File: src/rtl/instr_encoder_loader_if.sv
// Handshake and memory-write bundle between an instruction source and the loader.
// The master drives session control and instruction fields; the slave returns strobes and status.
interface instr_encoder_loader_if;
  logic        Start;
  logic [31:0] BaseAddr;
  logic        Stop;
  logic        InValid;
  logic        InReady;
  logic [3:0]  Op;
  logic [4:0]  Rs;
  logic [4:0]  Rt;
  logic [4:0]  Rd;
  logic [15:0] Imm;
  logic [25:0] Target;
  logic        MemWrite;
  logic [31:0] MemAddr;
  logic [31:0] MemData;
  logic [7:0]  Count;
  logic        Busy;
  logic        Done;
  logic        Error;

  modport master (
    output Start, BaseAddr, Stop, InValid, Op, Rs, Rt, Rd, Imm, Target,
    input  InReady, MemWrite, MemAddr, MemData, Count, Busy, Done, Error
  );

  modport slave (
    input  Start, BaseAddr, Stop, InValid, Op, Rs, Rt, Rd, Imm, Target,
    output InReady, MemWrite, MemAddr, MemData, Count, Busy, Done, Error
  );
endinterface

File: src/rtl/instr_encoder_loader.sv
// Encodes MIPS-style instruction fields into 32-bit words and writes them
// to consecutive instruction-memory addresses, one word per two cycles.
module instr_encoder_loader (
  input  logic                          clk,
  input  logic                          rst_n,
  instr_encoder_loader_if.slave         bus
);

  typedef enum logic [1:0] {
    IDLE  = 2'd0,
    RUN   = 2'd1,
    WRITE = 2'd2,
    DONE  = 2'd3
  } state_t;

  state_t      state_q, state_d;
  logic [31:0] addr_q, addr_d;
  logic [31:0] data_q, data_d;
  logic [7:0]  count_q, count_d;
  logic        error_q, error_d;
  logic        stop_q, stop_d;
  logic        mem_write_q, mem_write_d;
  logic        in_ready_q, in_ready_d;
  logic        busy_q, busy_d;
  logic        done_q, done_d;
  logic        accept_s;

  function automatic logic [31:0] encode(
    input logic [3:0]  op,
    input logic [4:0]  rs,
    input logic [4:0]  rt,
    input logic [4:0]  rd,
    input logic [15:0] imm,
    input logic [25:0] tgt
  );
    case (op)
      4'd0:    encode = {6'b000000, rs, rt, rd, 5'b00000, 6'b100000};
      4'd1:    encode = {6'b000000, rs, rt, rd, 5'b00000, 6'b100010};
      4'd2:    encode = {6'b000000, rs, rt, rd, 5'b00000, 6'b100100};
      4'd3:    encode = {6'b000000, rs, rt, rd, 5'b00000, 6'b100101};
      4'd4:    encode = {6'b000000, rs, rt, rd, 5'b00000, 6'b101010};
      4'd5:    encode = {6'b001000, rs, rt, imm};
      4'd6:    encode = {6'b001101, rs, rt, imm};
      4'd7:    encode = {6'b001100, rs, rt, imm};
      4'd8:    encode = {6'b001010, rs, rt, imm};
      4'd9:    encode = {6'b100011, rs, rt, imm};
      4'd10:   encode = {6'b101011, rs, rt, imm};
      4'd11:   encode = {6'b000100, rs, rt, imm};
      4'd12:   encode = {6'b000101, rs, rt, imm};
      4'd13:   encode = {6'b000111, rs, 5'b00000, imm};
      4'd14:   encode = {6'b000010, tgt};
      default: encode = 32'h0000_0000;
    endcase
  endfunction

  assign accept_s = (state_q == RUN) && bus.InValid && in_ready_q;

  // Next-state and datapath updates; status outputs are decoded from the next state so they register with it.
  always_comb begin
    state_d = state_q;
    addr_d  = addr_q;
    data_d  = data_q;
    count_d = count_q;
    error_d = error_q;
    stop_d  = stop_q;
    case (state_q)
      IDLE: begin
        if (bus.Start) begin
          addr_d  = bus.BaseAddr & 32'hFFFF_FFFC;
          count_d = 8'd0;
          error_d = 1'b0;
          stop_d  = 1'b0;
          state_d = RUN;
        end else begin
          state_d = IDLE;
        end
      end
      RUN: begin
        if (accept_s) begin
          if (bus.Op == 4'd15) begin
            error_d = 1'b1;
            state_d = bus.Stop ? DONE : RUN;
          end else begin
            data_d  = encode(bus.Op, bus.Rs, bus.Rt, bus.Rd, bus.Imm, bus.Target);
            stop_d  = bus.Stop;
            state_d = WRITE;
          end
        end else if (bus.Stop) begin
          state_d = DONE;
        end else begin
          state_d = RUN;
        end
      end
      WRITE: begin
        addr_d  = addr_q + 32'd4;
        count_d = count_q + 8'd1;
        stop_d  = 1'b0;
        // A Stop seen during the write cycle is honoured just like a latched one.
        if (stop_q || bus.Stop || (count_q == 8'd254)) begin
          state_d = DONE;
        end else begin
          state_d = RUN;
        end
      end
      DONE: begin
        stop_d  = 1'b0;
        state_d = IDLE;
      end
      default: begin
        stop_d  = 1'b0;
        state_d = IDLE;
      end
    endcase

    mem_write_d = (state_d == WRITE);
    in_ready_d  = (state_d == RUN);
    busy_d      = (state_d != IDLE);
    done_d      = (state_d == DONE);
  end

  // State, datapath and registered output flops.
  always_ff @(posedge clk or negedge rst_n) begin
    if (!rst_n) begin
      state_q     <= IDLE;
      addr_q      <= 32'h0000_0000;
      data_q      <= 32'h0000_0000;
      count_q     <= 8'd0;
      error_q     <= 1'b0;
      stop_q      <= 1'b0;
      mem_write_q <= 1'b0;
      in_ready_q  <= 1'b0;
      busy_q      <= 1'b0;
      done_q      <= 1'b0;
    end else begin
      state_q     <= state_d;
      addr_q      <= addr_d;
      data_q      <= data_d;
      count_q     <= count_d;
      error_q     <= error_d;
      stop_q      <= stop_d;
      mem_write_q <= mem_write_d;
      in_ready_q  <= in_ready_d;
      busy_q      <= busy_d;
      done_q      <= done_d;
    end
  end

  assign bus.MemWrite = mem_write_q;
  assign bus.MemAddr  = addr_q;
  assign bus.MemData  = data_q;
  assign bus.Count    = count_q;
  assign bus.Error    = error_q;
  assign bus.InReady  = in_ready_q;
  assign bus.Busy     = busy_q;
  assign bus.Done     = done_q;

endmodule

File: src/flat_wrapper.sv
// flat-port wrapper written by rule: the top's interface ports become plain ports
module instr_encoder_loader_flat 
  (clk, rst_n, bus_Start, bus_BaseAddr, bus_Stop, bus_InValid, bus_Op, bus_Rs, bus_Rt, bus_Rd, bus_Imm, bus_Target, bus_InReady, bus_MemWrite, bus_MemAddr, bus_MemData, bus_Count, bus_Busy, bus_Done, bus_Error);
  instr_encoder_loader_if bus_i ();
  input  logic clk;
  input  logic rst_n;
  input wire logic [$bits(bus_i.Start)-1:0] bus_Start;
  input wire logic [$bits(bus_i.BaseAddr)-1:0] bus_BaseAddr;
  input wire logic [$bits(bus_i.Stop)-1:0] bus_Stop;
  input wire logic [$bits(bus_i.InValid)-1:0] bus_InValid;
  input wire logic [$bits(bus_i.Op)-1:0] bus_Op;
  input wire logic [$bits(bus_i.Rs)-1:0] bus_Rs;
  input wire logic [$bits(bus_i.Rt)-1:0] bus_Rt;
  input wire logic [$bits(bus_i.Rd)-1:0] bus_Rd;
  input wire logic [$bits(bus_i.Imm)-1:0] bus_Imm;
  input wire logic [$bits(bus_i.Target)-1:0] bus_Target;
  output wire logic [$bits(bus_i.InReady)-1:0] bus_InReady;
  output wire logic [$bits(bus_i.MemWrite)-1:0] bus_MemWrite;
  output wire logic [$bits(bus_i.MemAddr)-1:0] bus_MemAddr;
  output wire logic [$bits(bus_i.MemData)-1:0] bus_MemData;
  output wire logic [$bits(bus_i.Count)-1:0] bus_Count;
  output wire logic [$bits(bus_i.Busy)-1:0] bus_Busy;
  output wire logic [$bits(bus_i.Done)-1:0] bus_Done;
  output wire logic [$bits(bus_i.Error)-1:0] bus_Error;
  assign bus_i.Start = bus_Start;
  assign bus_i.BaseAddr = bus_BaseAddr;
  assign bus_i.Stop = bus_Stop;
  assign bus_i.InValid = bus_InValid;
  assign bus_i.Op = bus_Op;
  assign bus_i.Rs = bus_Rs;
  assign bus_i.Rt = bus_Rt;
  assign bus_i.Rd = bus_Rd;
  assign bus_i.Imm = bus_Imm;
  assign bus_i.Target = bus_Target;
  assign bus_InReady = bus_i.InReady;
  assign bus_MemWrite = bus_i.MemWrite;
  assign bus_MemAddr = bus_i.MemAddr;
  assign bus_MemData = bus_i.MemData;
  assign bus_Count = bus_i.Count;
  assign bus_Busy = bus_i.Busy;
  assign bus_Done = bus_i.Done;
  assign bus_Error = bus_i.Error;
  instr_encoder_loader u_core (.clk(clk), .rst_n(rst_n), .bus(bus_i));
endmodule
File: config.mk
export PLATFORM = asap7
export DESIGN_NAME = instr_encoder_loader_flat
export DESIGN_NICKNAME = d
export VERILOG_FILES = /design/src/rtl/instr_encoder_loader_if.sv /design/src/rtl/instr_encoder_loader.sv /design/src/flat_wrapper.sv
export SDC_FILE = /design/constraint.sdc
export NUM_CORES = 1
export LEC_CHECK = 0
export BUFFER_PORTS_ARGS = -buffer_cell BUFx2_ASAP7_75t_R
export CAP_MARGIN = 5
export CELL_PAD_IN_SITES_DETAIL_PLACEMENT = 0
export CELL_PAD_IN_SITES_GLOBAL_PLACEMENT = 1
export CORE_ASPECT_RATIO = 0.75
export CORE_MARGIN = 1.2
export CORE_UTILIZATION = 25
export CORNER = BC
export CTS_CLUSTER_SIZE = 25
export DETAILED_ROUTE_END_ITERATION = 6
export PLACE_DENSITY = 0.55
export SETUP_SLACK_MARGIN = 10.0
export SYNTH_ARGS = -nofsm -noshare
export SYNTH_HDL_FRONTEND = slang
export SYNTH_SLANG_ARGS = --single-unit
File: constraint.sdc
# times in ps, capacitances in fF
create_clock -name clk -period 373 [get_ports clk]
set_clock_uncertainty 10 [all_clocks]
set_input_delay 18.65 -clock clk [delete_from_list [all_inputs] [get_ports clk]]
set_output_delay 18.65 -clock clk [all_outputs]
set_load 1 [all_outputs]
==> results.toml, run 1 <==
[global_route]
global_route.usage.m3_pct = 13.6
globalRoute.totalOverflow = 0
grt_start_max_net_pins = 54
first_global_vias = 6548
globalRouteTotalUtil_pct = 7.37
grt_use_m2_pct = 17.1
grt.m4_usage_pct = 2.49
grt_first_pass_wirelength_mm = 3.38
most_crowded_layer_gr = "M2"

[power_and_ir_drop]
sequentialPowerShare_pct = 34.7
cell_internal_pwr_mw = 1.14
ir_drop_v = 0.00420
final_total_pwr_mw = 1.86
power_per_cell_area_nw_per_um2 = 18700
share_of_power_burned_in_combinational_logic_pct = 52.8
swShare_pct = 38.5
power.switching_mw = 0.715
clock_power_share_pct = 12.5
p_leak_nw = 47.9

[die]
die_width_um = 21.6
pin_count = 175
floorplan.die.height_um = 16.8
floorplan.initialDensity_pct = 25.7
placement_rows = 52
design.core.area_sq_um = 269
die-area_sq_um = 363

[detailed_routing]
vias = 6796
route.detailed.vias_per_inst = 6.74
first_iter_violations = 160
routed_wire_length_per_instance_um = 2.23
drc_errors = 0
first_pass_iteration_count_of_the_detailed_router = 4
route.antenna.remaining_nets = 0
drt_wl_total_mm = 2.25

[clock_network]
cts-htree-levels = 3
cts-buffers-inserted = 9
cts_num_sinks = 77
clkTransAtPathRegs_ps = 19
clock_tree.buffer_depth = 2
cts_setup_buffers = 0
ctsResizeCount = 0
cts_tree = "done"
clk_latency_ps = 49
cts_root_buf = "BUFx4_ASAP7_75t_R"

[sta]
finalSetupViolCount = 0
worst_slew_margin_rel_pct = 41.3
tightestPinTransition_ps = 188
timing_hold_violations_final = 0
worst_slack_ps = 80.6
fin_worst_hold_slack_ps = 2.29
max_clock_freq_ghz = 3.42
setup-tns-final_ps = 0
report.final.slew_viol_count = 0
finalWorstPathRequiredPeriod_ps = 292
unrepaired_setup_endpoints_after_global_routing = "false"
period_utilization_pct = 78.4

[placed_design]
place.gp.congestion = 0.556
place_hpwl_mm = 1.62
place.detailed.instances = 840
placement.io_buffers = 169
post-place-ws_ps = 91.5

[logic_synthesis]
synth_top_cell_area_share_pct = 42.2
synth_compound_gate_area_share_pct = 27.6
ys.warnings.count = 1
synth_top_cell_by_area = "DFFASRHQNx1_ASAP7_75t_R"
synth_xor_xnor_area_share_pct = 1.41
synth_comb_area_leader = "compound AO/OA/AOI/OAI gates"
yosys_register_bits = 77
netlist_area_sq_um = 69.2
yosys.area_share.simple_pct = 18.4
synth-seq-area-share_pct = 42.2
syn_avg_cell_area_sq_um = 0.133
biggest_area_contributors_in_the_synthesized_netlist = "DFFASRHQNx1_ASAP7_75t_R (42%), INVx1_ASAP7_75t_R (6.3%), OA21x2_ASAP7_75t_R (5.7%)"
synth_adder_area_share_pct = 0
synthCells = 520
netlist-cell-type-count = 36

[worst_setup_path]
cp-startpoint = "u_core.state_q[1]$_DFF_PN0_"
setup.worst_path.start_class = "register"
setup.reg_to_reg.worst_slack_ps = 81
timing.setup.critical_path_class = "register to register"
cp.arrival_ps = 327
timing.reg2reg.worst_path_depth = 8
endpoint = "u_core.bus.MemData[4]$_DFFE_PN0P_"
crit_fanout = 35
end_kind = "register"
critical_path.reg2reg.endpoint = "u_core.bus.MemData[4]$_DFFE_PN0P_"
crit-reg2reg-launch = "u_core.state_q[1]$_DFF_PN0_"
worst-endpoint-required_ps = 407

[layout]
nNetsFinal = 1000
fill_cells = 1439
drive_above_1_share_pct = 46.5
stdcell_count = 1009
flow.area_growth_from_synthesis_pct = 43.0
antenna_diodes = 0

[status]
run_status = "finished clean"

[job]
max-cap-violations = 0

[min_path]
min-delay-path-class = "input pin to register"
## routing by layer
layer	wire length (um)	vias to the layer above	share of wire [%]
M1	-	2520	-
M2	926	3744	41
M3	989	398	44
M4	183	134	8.1
M5	148	0	6.6
M6	0	0	0
M7	0	-	0
## worst min path at each step
stage / startpoint / to / depth (start not counted)
global route: bus_Imm[5] / u_core.bus.MemData[5]$_DFFE_PN0P_ / 4
detailed placement: bus_BaseAddr[18] / u_core.bus.MemAddr[18]$_DFFE_PN0P_ / 3
global placement: bus_BaseAddr[18] / u_core.bus.MemAddr[18]$_DFFE_PN0P_ / 3
CTS: bus_InValid / u_core.bus.MemData[27]$_DFFE_PN0P_ / 3
floorplan: rst_n / u_core.bus.Busy$_DFF_PN0_ / 0
finish: bus_InValid / u_core.bus.MemData[27]$_DFFE_PN0P_ / 3
## layout make-up
class	instances	area, sq um	area share [%]
Tap cell	104	3.03	3.06
Multi-Input combinational cell	304	32.8	33.2
Inverter	100	4.39	4.43
Tie cell	80	3.50	3.54
Timing Repair Buffer	330	24.2	24.5
Clock buffer	14	1.85	1.87
Sequential cell	77	29.2	29.5
## power by group through the flow
stage	logic (mW)	registers [mW]	clock network, mW
final	0.981	0.644	0.231
after global routing	1.03	0.652	0.247
after floorplan	0.658	0.624	0
after CTS	0.987	0.642	0.238
after detailed placement	0.896	0.650	0
after global placement	0.893	0.649	0
## through the flow
step / area, sq um / util (%)
6_report: 99.0 / 36.8
5_1_grt: 99.0 / 36.8
4_1_cts: 99.0 / 36.8
3_5_place_dp: 85.8 / 31.9
3_3_place_gp: 85.8 / 31.9
2_1_floorplan: 72.6 / -
## placed cells by master (no fill, tap or decap), types with 2 or more instances in the layout
cell / instances
AND2x2_ASAP7_75t_R: 10
AND3x1_ASAP7_75t_R: 26
AND4x1_ASAP7_75t_R: 3
AO21x1_ASAP7_75t_R: 32
AO221x1_ASAP7_75t_R: 20
AO222x2_ASAP7_75t_R: 5
AO22x1_ASAP7_75t_R: 15
AO32x1_ASAP7_75t_R: 13
AOI21x1_ASAP7_75t_R: 11
AOI22x1_ASAP7_75t_R: 2
BUFx2_ASAP7_75t_R: 324
BUFx3_ASAP7_75t_R: 5
BUFx4_ASAP7_75t_R: 9
BUFx8_ASAP7_75t_R: 4
DFFASRHQNx1_ASAP7_75t_R: 77
INVx1_ASAP7_75t_R: 99
NAND2x1_ASAP7_75t_R: 16
NAND3x1_ASAP7_75t_R: 2
NOR2x1_ASAP7_75t_R: 11
NOR3x1_ASAP7_75t_R: 2
OA211x2_ASAP7_75t_R: 3
OA21x2_ASAP7_75t_R: 39
OA22x2_ASAP7_75t_R: 4
OAI21x1_ASAP7_75t_R: 13
OAI22x1_ASAP7_75t_R: 4
OR2x2_ASAP7_75t_R: 8
OR3x1_ASAP7_75t_R: 20
OR4x1_ASAP7_75t_R: 27
OR5x1_ASAP7_75t_R: 9
TIEHIx1_ASAP7_75t_R: 77
TIELOx1_ASAP7_75t_R: 3
XNOR2x2_ASAP7_75t_R: 3
XOR2x2_ASAP7_75t_R: 2
## cells by family after synthesis
group	after synthesis
simple gates	134
compound gates	164
xor+xnor	6
flops	77
other cells	2
buf+inv	137
## Yosys cell counts
library cell / n
AO221x1_ASAP7_75t_R: 20
INVx2_ASAP7_75t_R: 1
DFFASRHQNx1_ASAP7_75t_R: 77
OR5x1_ASAP7_75t_R: 9
OAI22x1_ASAP7_75t_R: 4
OAI21x1_ASAP7_75t_R: 13
NOR2x1_ASAP7_75t_R: 11
NAND2x1_ASAP7_75t_R: 16
XNOR2x1_ASAP7_75t_R: 1
TIELOx1_ASAP7_75t_R: 1
AOI22x1_ASAP7_75t_R: 2
AOI21x1_ASAP7_75t_R: 11
XNOR2x2_ASAP7_75t_R: 3
AO21x1_ASAP7_75t_R: 32
AND4x1_ASAP7_75t_R: 3
OA211x2_ASAP7_75t_R: 3
TIEHIx1_ASAP7_75t_R: 1
BUFx2_ASAP7_75t_R: 34
AO32x1_ASAP7_75t_R: 13
AND2x2_ASAP7_75t_R: 10
AO22x1_ASAP7_75t_R: 15
OA22x2_ASAP7_75t_R: 4
AO222x2_ASAP7_75t_R: 5
INVx1_ASAP7_75t_R: 99
XOR2x2_ASAP7_75t_R: 2
AO22x2_ASAP7_75t_R: 1
OR2x2_ASAP7_75t_R: 8
NOR3x1_ASAP7_75t_R: 2
OA21x2_ASAP7_75t_R: 39
AO33x2_ASAP7_75t_R: 1
BUFx3_ASAP7_75t_R: 3
AND3x1_ASAP7_75t_R: 26
NAND3x1_ASAP7_75t_R: 2
OR3x1_ASAP7_75t_R: 20
OR4x1_ASAP7_75t_R: 27
AOI211x1_ASAP7_75t_R: 1
## worst max-delay path, stage by stage, from the launching register on
cell and delay (ps):
DFFASRHQNx1_ASAP7_75t_R 44, INVx1_ASAP7_75t_R 41, OR4x1_ASAP7_75t_R 53, AO21x1_ASAP7_75t_R 25
BUFx3_ASAP7_75t_R 33, AO221x1_ASAP7_75t_R 32, BUFx2_ASAP7_75t_R 14, OA21x2_ASAP7_75t_R 11
BUFx2_ASAP7_75t_R 13
## timing repair
action	CTS	global route
hold buffers	155	0
setup endpoints to repair	0	0
endpoints found under the hold margin	76	0
## state kept, by name, summed over array words and instances, names as in the netlist
register	flops
u_core.bus.MemAddr	30
u_core.bus.Done	1
u_core.bus.Error	1
u_core.bus.MemWrite	1
u_core.bus.Count	8
u_core.state_q	2
u_core.bus.MemData	31
u_core.stop_q	1
u_core.bus.InReady	1
u_core.bus.Busy	1
(Power assumes the default switching activity.)
==> run 2, diff against run 1 <==
PLACE_DENSITY = 0.57   (was 0.55)
clock period = 250 ps   (was 373 ps; I/O delays follow)
==> run 2 against run 1 <==
Total power rose by 53%. Critical endpoint is now u_core.bus.MemAddr[12]$_DFFE_PN0P_. Die area did not move. Flip-flop and latch count did not move. Sequential power rose by 43%. Register-to-register slack got worse by 67 ps. Clock power rose by 44%. Largest power group unchanged. Combinational power rose by 62%. Maximum frequency rose by 24%. Count of clock-buffer cells in the layout rose by 1.
==> results.toml, run 2 (same netlist as run 1, synthesis figures left out) <==
[min_path]
hold-path-cell-count = 4
hp-start = "bus_BaseAddr[23]"
hold_end = "u_core.bus.MemAddr[23]$_DFFE_PN0P_"
min-delay-path-class = "input pin to register"

[layout]
layout.core_utilization_pct = 38.3
layout_commonest_cell = "BUFx2_ASAP7_75t_R"
nNetsFinal = 1049
largest_register_ff_count = 31
layout_common_cells = "BUFx2_ASAP7_75t_R (354), INVx1_ASAP7_75t_R (99), DFFASRHQNx1_ASAP7_75t_R (77), TIEHIx1_ASAP7_75t_R (77), OA21x2_ASAP7_75t_R (39)"
flow.area_growth_from_synthesis_pct = 48.8
antenna_diodes = 0
drive_above_1_share_pct = 49.3

[sta]
unrepaired_setup_endpoints_after_global_routing = "true"
period_utilization_pct = 94.4
finalSetupViolCount = 0
setup-tns-final_ps = 0
timing_hold_violations_final = 0
max_clock_freq_ghz = 4.24
tightestPinTransition_ps = 105
finalWorstPathRequiredPeriod_ps = 236
report.final.slew_viol_count = 0
worst_slew_margin_rel_pct = 67.3

[worst_setup_path]
worst-endpoint-required_ps = 274
crit-reg2reg-launch = "u_core.bus.MemAddr[3]$_DFFE_PN0P_"
master_of_the_slowest_instance_on_the_critical_path = "DFFASRHQNx1_ASAP7_75t_R"
crit_fanout = 11
timing.reg2reg.worst_path_depth = 7
timing.setup.critical_path_class = "register to register"
setup.worst_path.start_class = "register"
cp.arrival_ps = 260
end_kind = "register"
timing.critical_path.cells = "OR4x1, BUFx4f, OR5x1, BUFx3, OR3x1, AND3x1, AOI21x1"
cpPeakStageDelay_ps = 50
setup.reg_to_reg.worst_slack_ps = 14
worstPathBufferInverterCount = 2
critical_path.top_delay_family = "simple AND/OR/NAND/NOR gates"
critical_path.reg2reg.endpoint = "u_core.bus.MemAddr[12]$_DFFE_PN0P_"
cp-startpoint = "u_core.bus.MemAddr[3]$_DFFE_PN0P_"

[clock_network]
cts_tree = "done"
clock_tree.buffer_depth = 2
cts-htree-levels = 3
cts-buffers-inserted = 9
cts_num_sinks = 77
clkTransAtPathRegs_ps = 18
cts_root_buf = "BUFx4_ASAP7_75t_R"
clk_latency_ps = 48

[detailed_routing]
route.detailed.vias_per_inst = 6.61
vias = 7005
drt_wl_total_mm = 2.31
first_pass_iteration_count_of_the_detailed_router = 4
routed_wire_length_per_instance_um = 2.18
first_iter_violations = 224
drc_errors = 0
route.antenna.remaining_nets = 0

[global_route]
grt_first_pass_wirelength_mm = 3.53
globalRoute.totalOverflow = 0
first_global_vias = 6859
grt_start_max_net_pins = 36
globalRouteTotalUtil_pct = 7.68

[power_and_ir_drop]
p_leak_nw = 51.4
power_per_cell_area_nw_per_um2 = 27600
final_total_pwr_mw = 2.84
ir_drop_v = 0.00603

[die]
die-area_sq_um = 363
floorplan.die.height_um = 16.8
pin_count = 175
die_width_um = 21.6
design.core.area_sq_um = 269
floorplan.initialDensity_pct = 25.7
placement_rows = 52

[placed_design]
placement.io_buffers = 169
place_hpwl_mm = 1.69
place.gp.congestion = 0.584

[status]
run_status = "finished clean"

[job]
max-cap-violations = 0
-- run 2: changes by cell type in the layout (fill, tap and decap cells not counted) --
cell	previous run	this run
BUFx12_ASAP7_75t_R	1	2
BUFx3_ASAP7_75t_R	5	23
BUFx8_ASAP7_75t_R	4	1
BUFx4f_ASAP7_75t_R	0	1
BUFx2_ASAP7_75t_R	324	354
BUFx6f_ASAP7_75t_R	1	4
-- run 2: area by class of cell --
| cell class | count | area, sq um |
|---|---|---|
| multi-input combinational | 304 | 32.8 |
| tap | 104 | 3.03 |
| timing repair buffer | 379 | 28.3 |
| sequential | 77 | 29.2 |
| fill | 1461 | 166 |
| inverter | 100 | 4.39 |
| clock buffer | 15 | 1.78 |
| tie | 80 | 3.50 |
-- run 2: power by group --
group | total, mW | leakage [nW] | internal (mW) | switching, mW
clock network | 0.332 | 1.42 | 0.173 | 0.159
logic | 1.59 | 40.9 | 0.823 | 0.767
registers | 0.921 | 9.03 | 0.761 | 0.160
-- run 2: worst min-delay path, stage by stage --
cell	delay, ps
BUFx2_ASAP7_75t_R	10
BUFx2_ASAP7_75t_R	11
OR3x1_ASAP7_75t_R	10
OA211x2_ASAP7_75t_R	16
-- run 2: how the worst max path moves through the flow --
stage | to | cells after the start
CTS | u_core.bus.MemAddr[12]$_DFFE_PN0P_ | 7
global route | u_core.bus.MemAddr[12]$_DFFE_PN0P_ | 7
floorplan | u_core.bus.MemAddr[24]$_DFFE_PN0P_ | 6
finish | u_core.bus.MemAddr[12]$_DFFE_PN0P_ | 7
detailed placement | u_core.bus.MemAddr[12]$_DFFE_PN0P_ | 7
global placement | u_core.bus.MemAddr[12]$_DFFE_PN0P_ | 7
-- run 2: stage by stage --
step	setup slack [ps]	hold slack, ps	std cells	cell area (sq um)
5_1_grt	9.96	0.264	1059	103
4_1_cts	13.5	-10.2	1052	102
3_5_place_dp	17.1	19.9	861	87.8
6_report	14.0	3.68	1059	103
3_3_place_gp	18.4	19.2	861	87.8
2_1_floorplan	23.4	-14.4	598	72.6
-- run 2: per-layer routing --
layer	GRT usage, %	vias to the layer above	routed length [um]
M3	14.7	467	1060
M7	0	-	0
M6	0	0	0
M5	2.90	0	135
M1	-	2619	-
M2	17.3	3781	887
M4	2.74	138	226
-- run 2: what timing repair did --
| item | in CTS | in global routing |
|---|---|---|
| gates resized for setup | 0 | 1 |
| hold buffers | 176 | 6 |
| setup buffers | 0 | 1 |
| setup endpoints to repair | 0 | 4 |
| endpoints found under the hold margin | 104 | 6 |
==> run 3, diff against run 2 <==
CORE_UTILIZATION = 35   (was 25)
PLACE_DENSITY = 0.75   (was 0.57)
==> run 3 against run 2 <==
Hold slack got worse by 1.4 ps. Critical path depth unchanged. Clock power hardly changed. Sequential share of layout area up 0.13 points. Worst setup slack better by 2.0 ps. Sequential power barely moved. Non-clock buffer count did not move. Total power is 0.56% lower. Critical path type unchanged.
==> results.toml, run 3 (same netlist as run 1, synthesis figures left out) <==
[sta]
finalSetupViolCount = 0
fin_worst_hold_slack_ps = 2.29
setup-tns-final_ps = 0
report.final.slew_viol_count = 0
max_clock_freq_ghz = 4.27
unrepaired_setup_endpoints_after_global_routing = "true"
period_utilization_pct = 93.6
tightestPinTransition_ps = 73.3
finalWorstPathRequiredPeriod_ps = 234
worst_slack_ps = 16.0
worst_slew_margin_rel_pct = 77.1
timing_hold_violations_final = 0

[placed_design]
placement.io_buffers = 169
place.detailed.instances = 843
place_hpwl_mm = 1.53
place.gp.congestion = 0.577
post-place-ws_ps = 18.1
placed_cell_area_sq_um = 87.1

[clock_network]
cts-htree-levels = 3
clk_latency_ps = 48
cts_tree = "done"
cts_num_sinks = 77
cts-buffers-inserted = 9
clock_tree.buffer_depth = 2
clkTransAtPathRegs_ps = 19
cts_root_buf = "BUFx4_ASAP7_75t_R"

[layout]
layout.core_utilization_pct = 53.5
layout_commonest_cell = "BUFx2_ASAP7_75t_R"
antenna_diodes = 0
largest_register_ff_count = 31
flow.area_growth_from_synthesis_pct = 48.1
fill_cells = 1050
stdcell_count = 1044
layout_common_cells = "BUFx2_ASAP7_75t_R (353), INVx1_ASAP7_75t_R (99), DFFASRHQNx1_ASAP7_75t_R (77), TIEHIx1_ASAP7_75t_R (77), OA21x2_ASAP7_75t_R (39)"
nNetsFinal = 1049
fin_area_sq_um = 103
drive_above_1_share_pct = 49.5

[global_route]
grt_first_pass_wirelength_mm = 3.31
first_global_vias = 6748
grt_start_max_net_pins = 39
globalRouteTotalUtil_pct = 9.48
globalRoute.totalOverflow = 0

[die]
placement_rows = 44
pin_count = 175
design.core.area_sq_um = 192
floorplan.initialDensity_pct = 36.1
die-area_sq_um = 272
die_width_um = 18.6
floorplan.die.height_um = 14.6

[power_and_ir_drop]
final_total_pwr_mw = 2.83
power_per_cell_area_nw_per_um2 = 27600
ir_drop_v = 0.00776
p_leak_nw = 51.2

[worst_setup_path]
setup.worst_path.start_class = "register"
timing.setup.critical_path_class = "register to register"
end_kind = "register"
crit_fanout = 11
timing.critical_path.cells = "OR4x1, BUFx6f, OR5x1, BUFx3, OR3x1, AND3x1, AOI21x1"
worst-endpoint-required_ps = 275
cpPeakStageDelay_ps = 50
master_of_the_slowest_instance_on_the_critical_path = "DFFASRHQNx1_ASAP7_75t_R"
cp.arrival_ps = 258

[detailed_routing]
routed_wire_length_per_instance_um = 2.04
first_iter_violations = 176
drt_wl_total_mm = 2.13
route.antenna.remaining_nets = 0
drc_errors = 0
first_pass_iteration_count_of_the_detailed_router = 4
vias = 7106
route.detailed.vias_per_inst = 6.81

[min_path]
min-delay-path-class = "input pin to register"

[status]
run_status = "finished clean"

[job]
max-cap-violations = 0
==> run 3: area by class of cell <==
| class | instances | area (sq um) | area share (%) |
|---|---|---|---|
| Multi-Input combinational cell | 304 | 32.8 | 32.0 |
| Sequential cell | 77 | 29.2 | 28.5 |
| Timing Repair Buffer | 379 | 28.2 | 27.5 |
| Inverter | 100 | 4.39 | 4.28 |
| Tie cell | 80 | 3.50 | 3.41 |
| Tap cell | 88 | 2.57 | 2.50 |
| Clock buffer | 12 | 1.50 | 1.46 |
| Clock inverter | 4 | 0.350 | 0.341 |
==> run 3: repair_timing <==
| item | 4_1_cts | 5_1_grt |
|---|---|---|
| hold buffers | 173 | 11 |
| setup buffers | 0 | 1 |
| endpoints found under the hold margin | 141 | 11 |
| endpoints found under the setup margin | 0 | 12 |
| resized for setup | 0 | 4 |
==> run 3: routing by layer <==
layer	vias up	GRT usage [%]	routed length (um)
M7	-	0	0
M2	3807	22.0	810
M6	0	0	0
M4	131	2.83	214
M5	0	3.56	132
M3	548	18.1	976
M1	2620	-	-
==> run 3: power breakdown <==
part / internal (mW) / total (mW) / switching, mW
Sequential: 0.760 / 0.922 / 0.163
Combinational: 0.817 / 1.57 / 0.753
Clock: 0.158 / 0.334 / 0.176
==> run 3: path summary, 6_finish.rpt <==
check | start | endpoint | slack, ps | depth (start not counted)
max | u_core.bus.MemAddr[4]$_DFFE_PN0P_ | u_core.bus.MemAddr[12]$_DFFE_PN0P_ | 16 | 7
min | bus_BaseAddr[18] | u_core.bus.MemAddr[18]$_DFFE_PN0P_ | 2 | 6
max reg2reg | u_core.bus.MemAddr[4]$_DFFE_PN0P_ | u_core.bus.MemAddr[12]$_DFFE_PN0P_ | 16 | 7
min reg2reg | u_core.bus.MemAddr[31]$_DFFE_PN0P_ | u_core.bus.MemAddr[31]$_DFFE_PN0P_ | 34 | 1
max in group asynchronous | rst_n | u_core.bus.MemAddr[23]$_DFFE_PN0P_ | 198 | 5
min in group asynchronous | rst_n | u_core.bus.MemData[23]$_DFFE_PN0P_ | 5 | 5
==> run 3: worst max-delay path, delay by kind of cell, from the launching register on <==
| family | cells | cell delay, ps |
|---|---|---|
| simple gates | 4 | 109 |
| compound gates | 1 | 9 |
| buf+inv | 2 | 40 |
| flops | 1 | 50 |
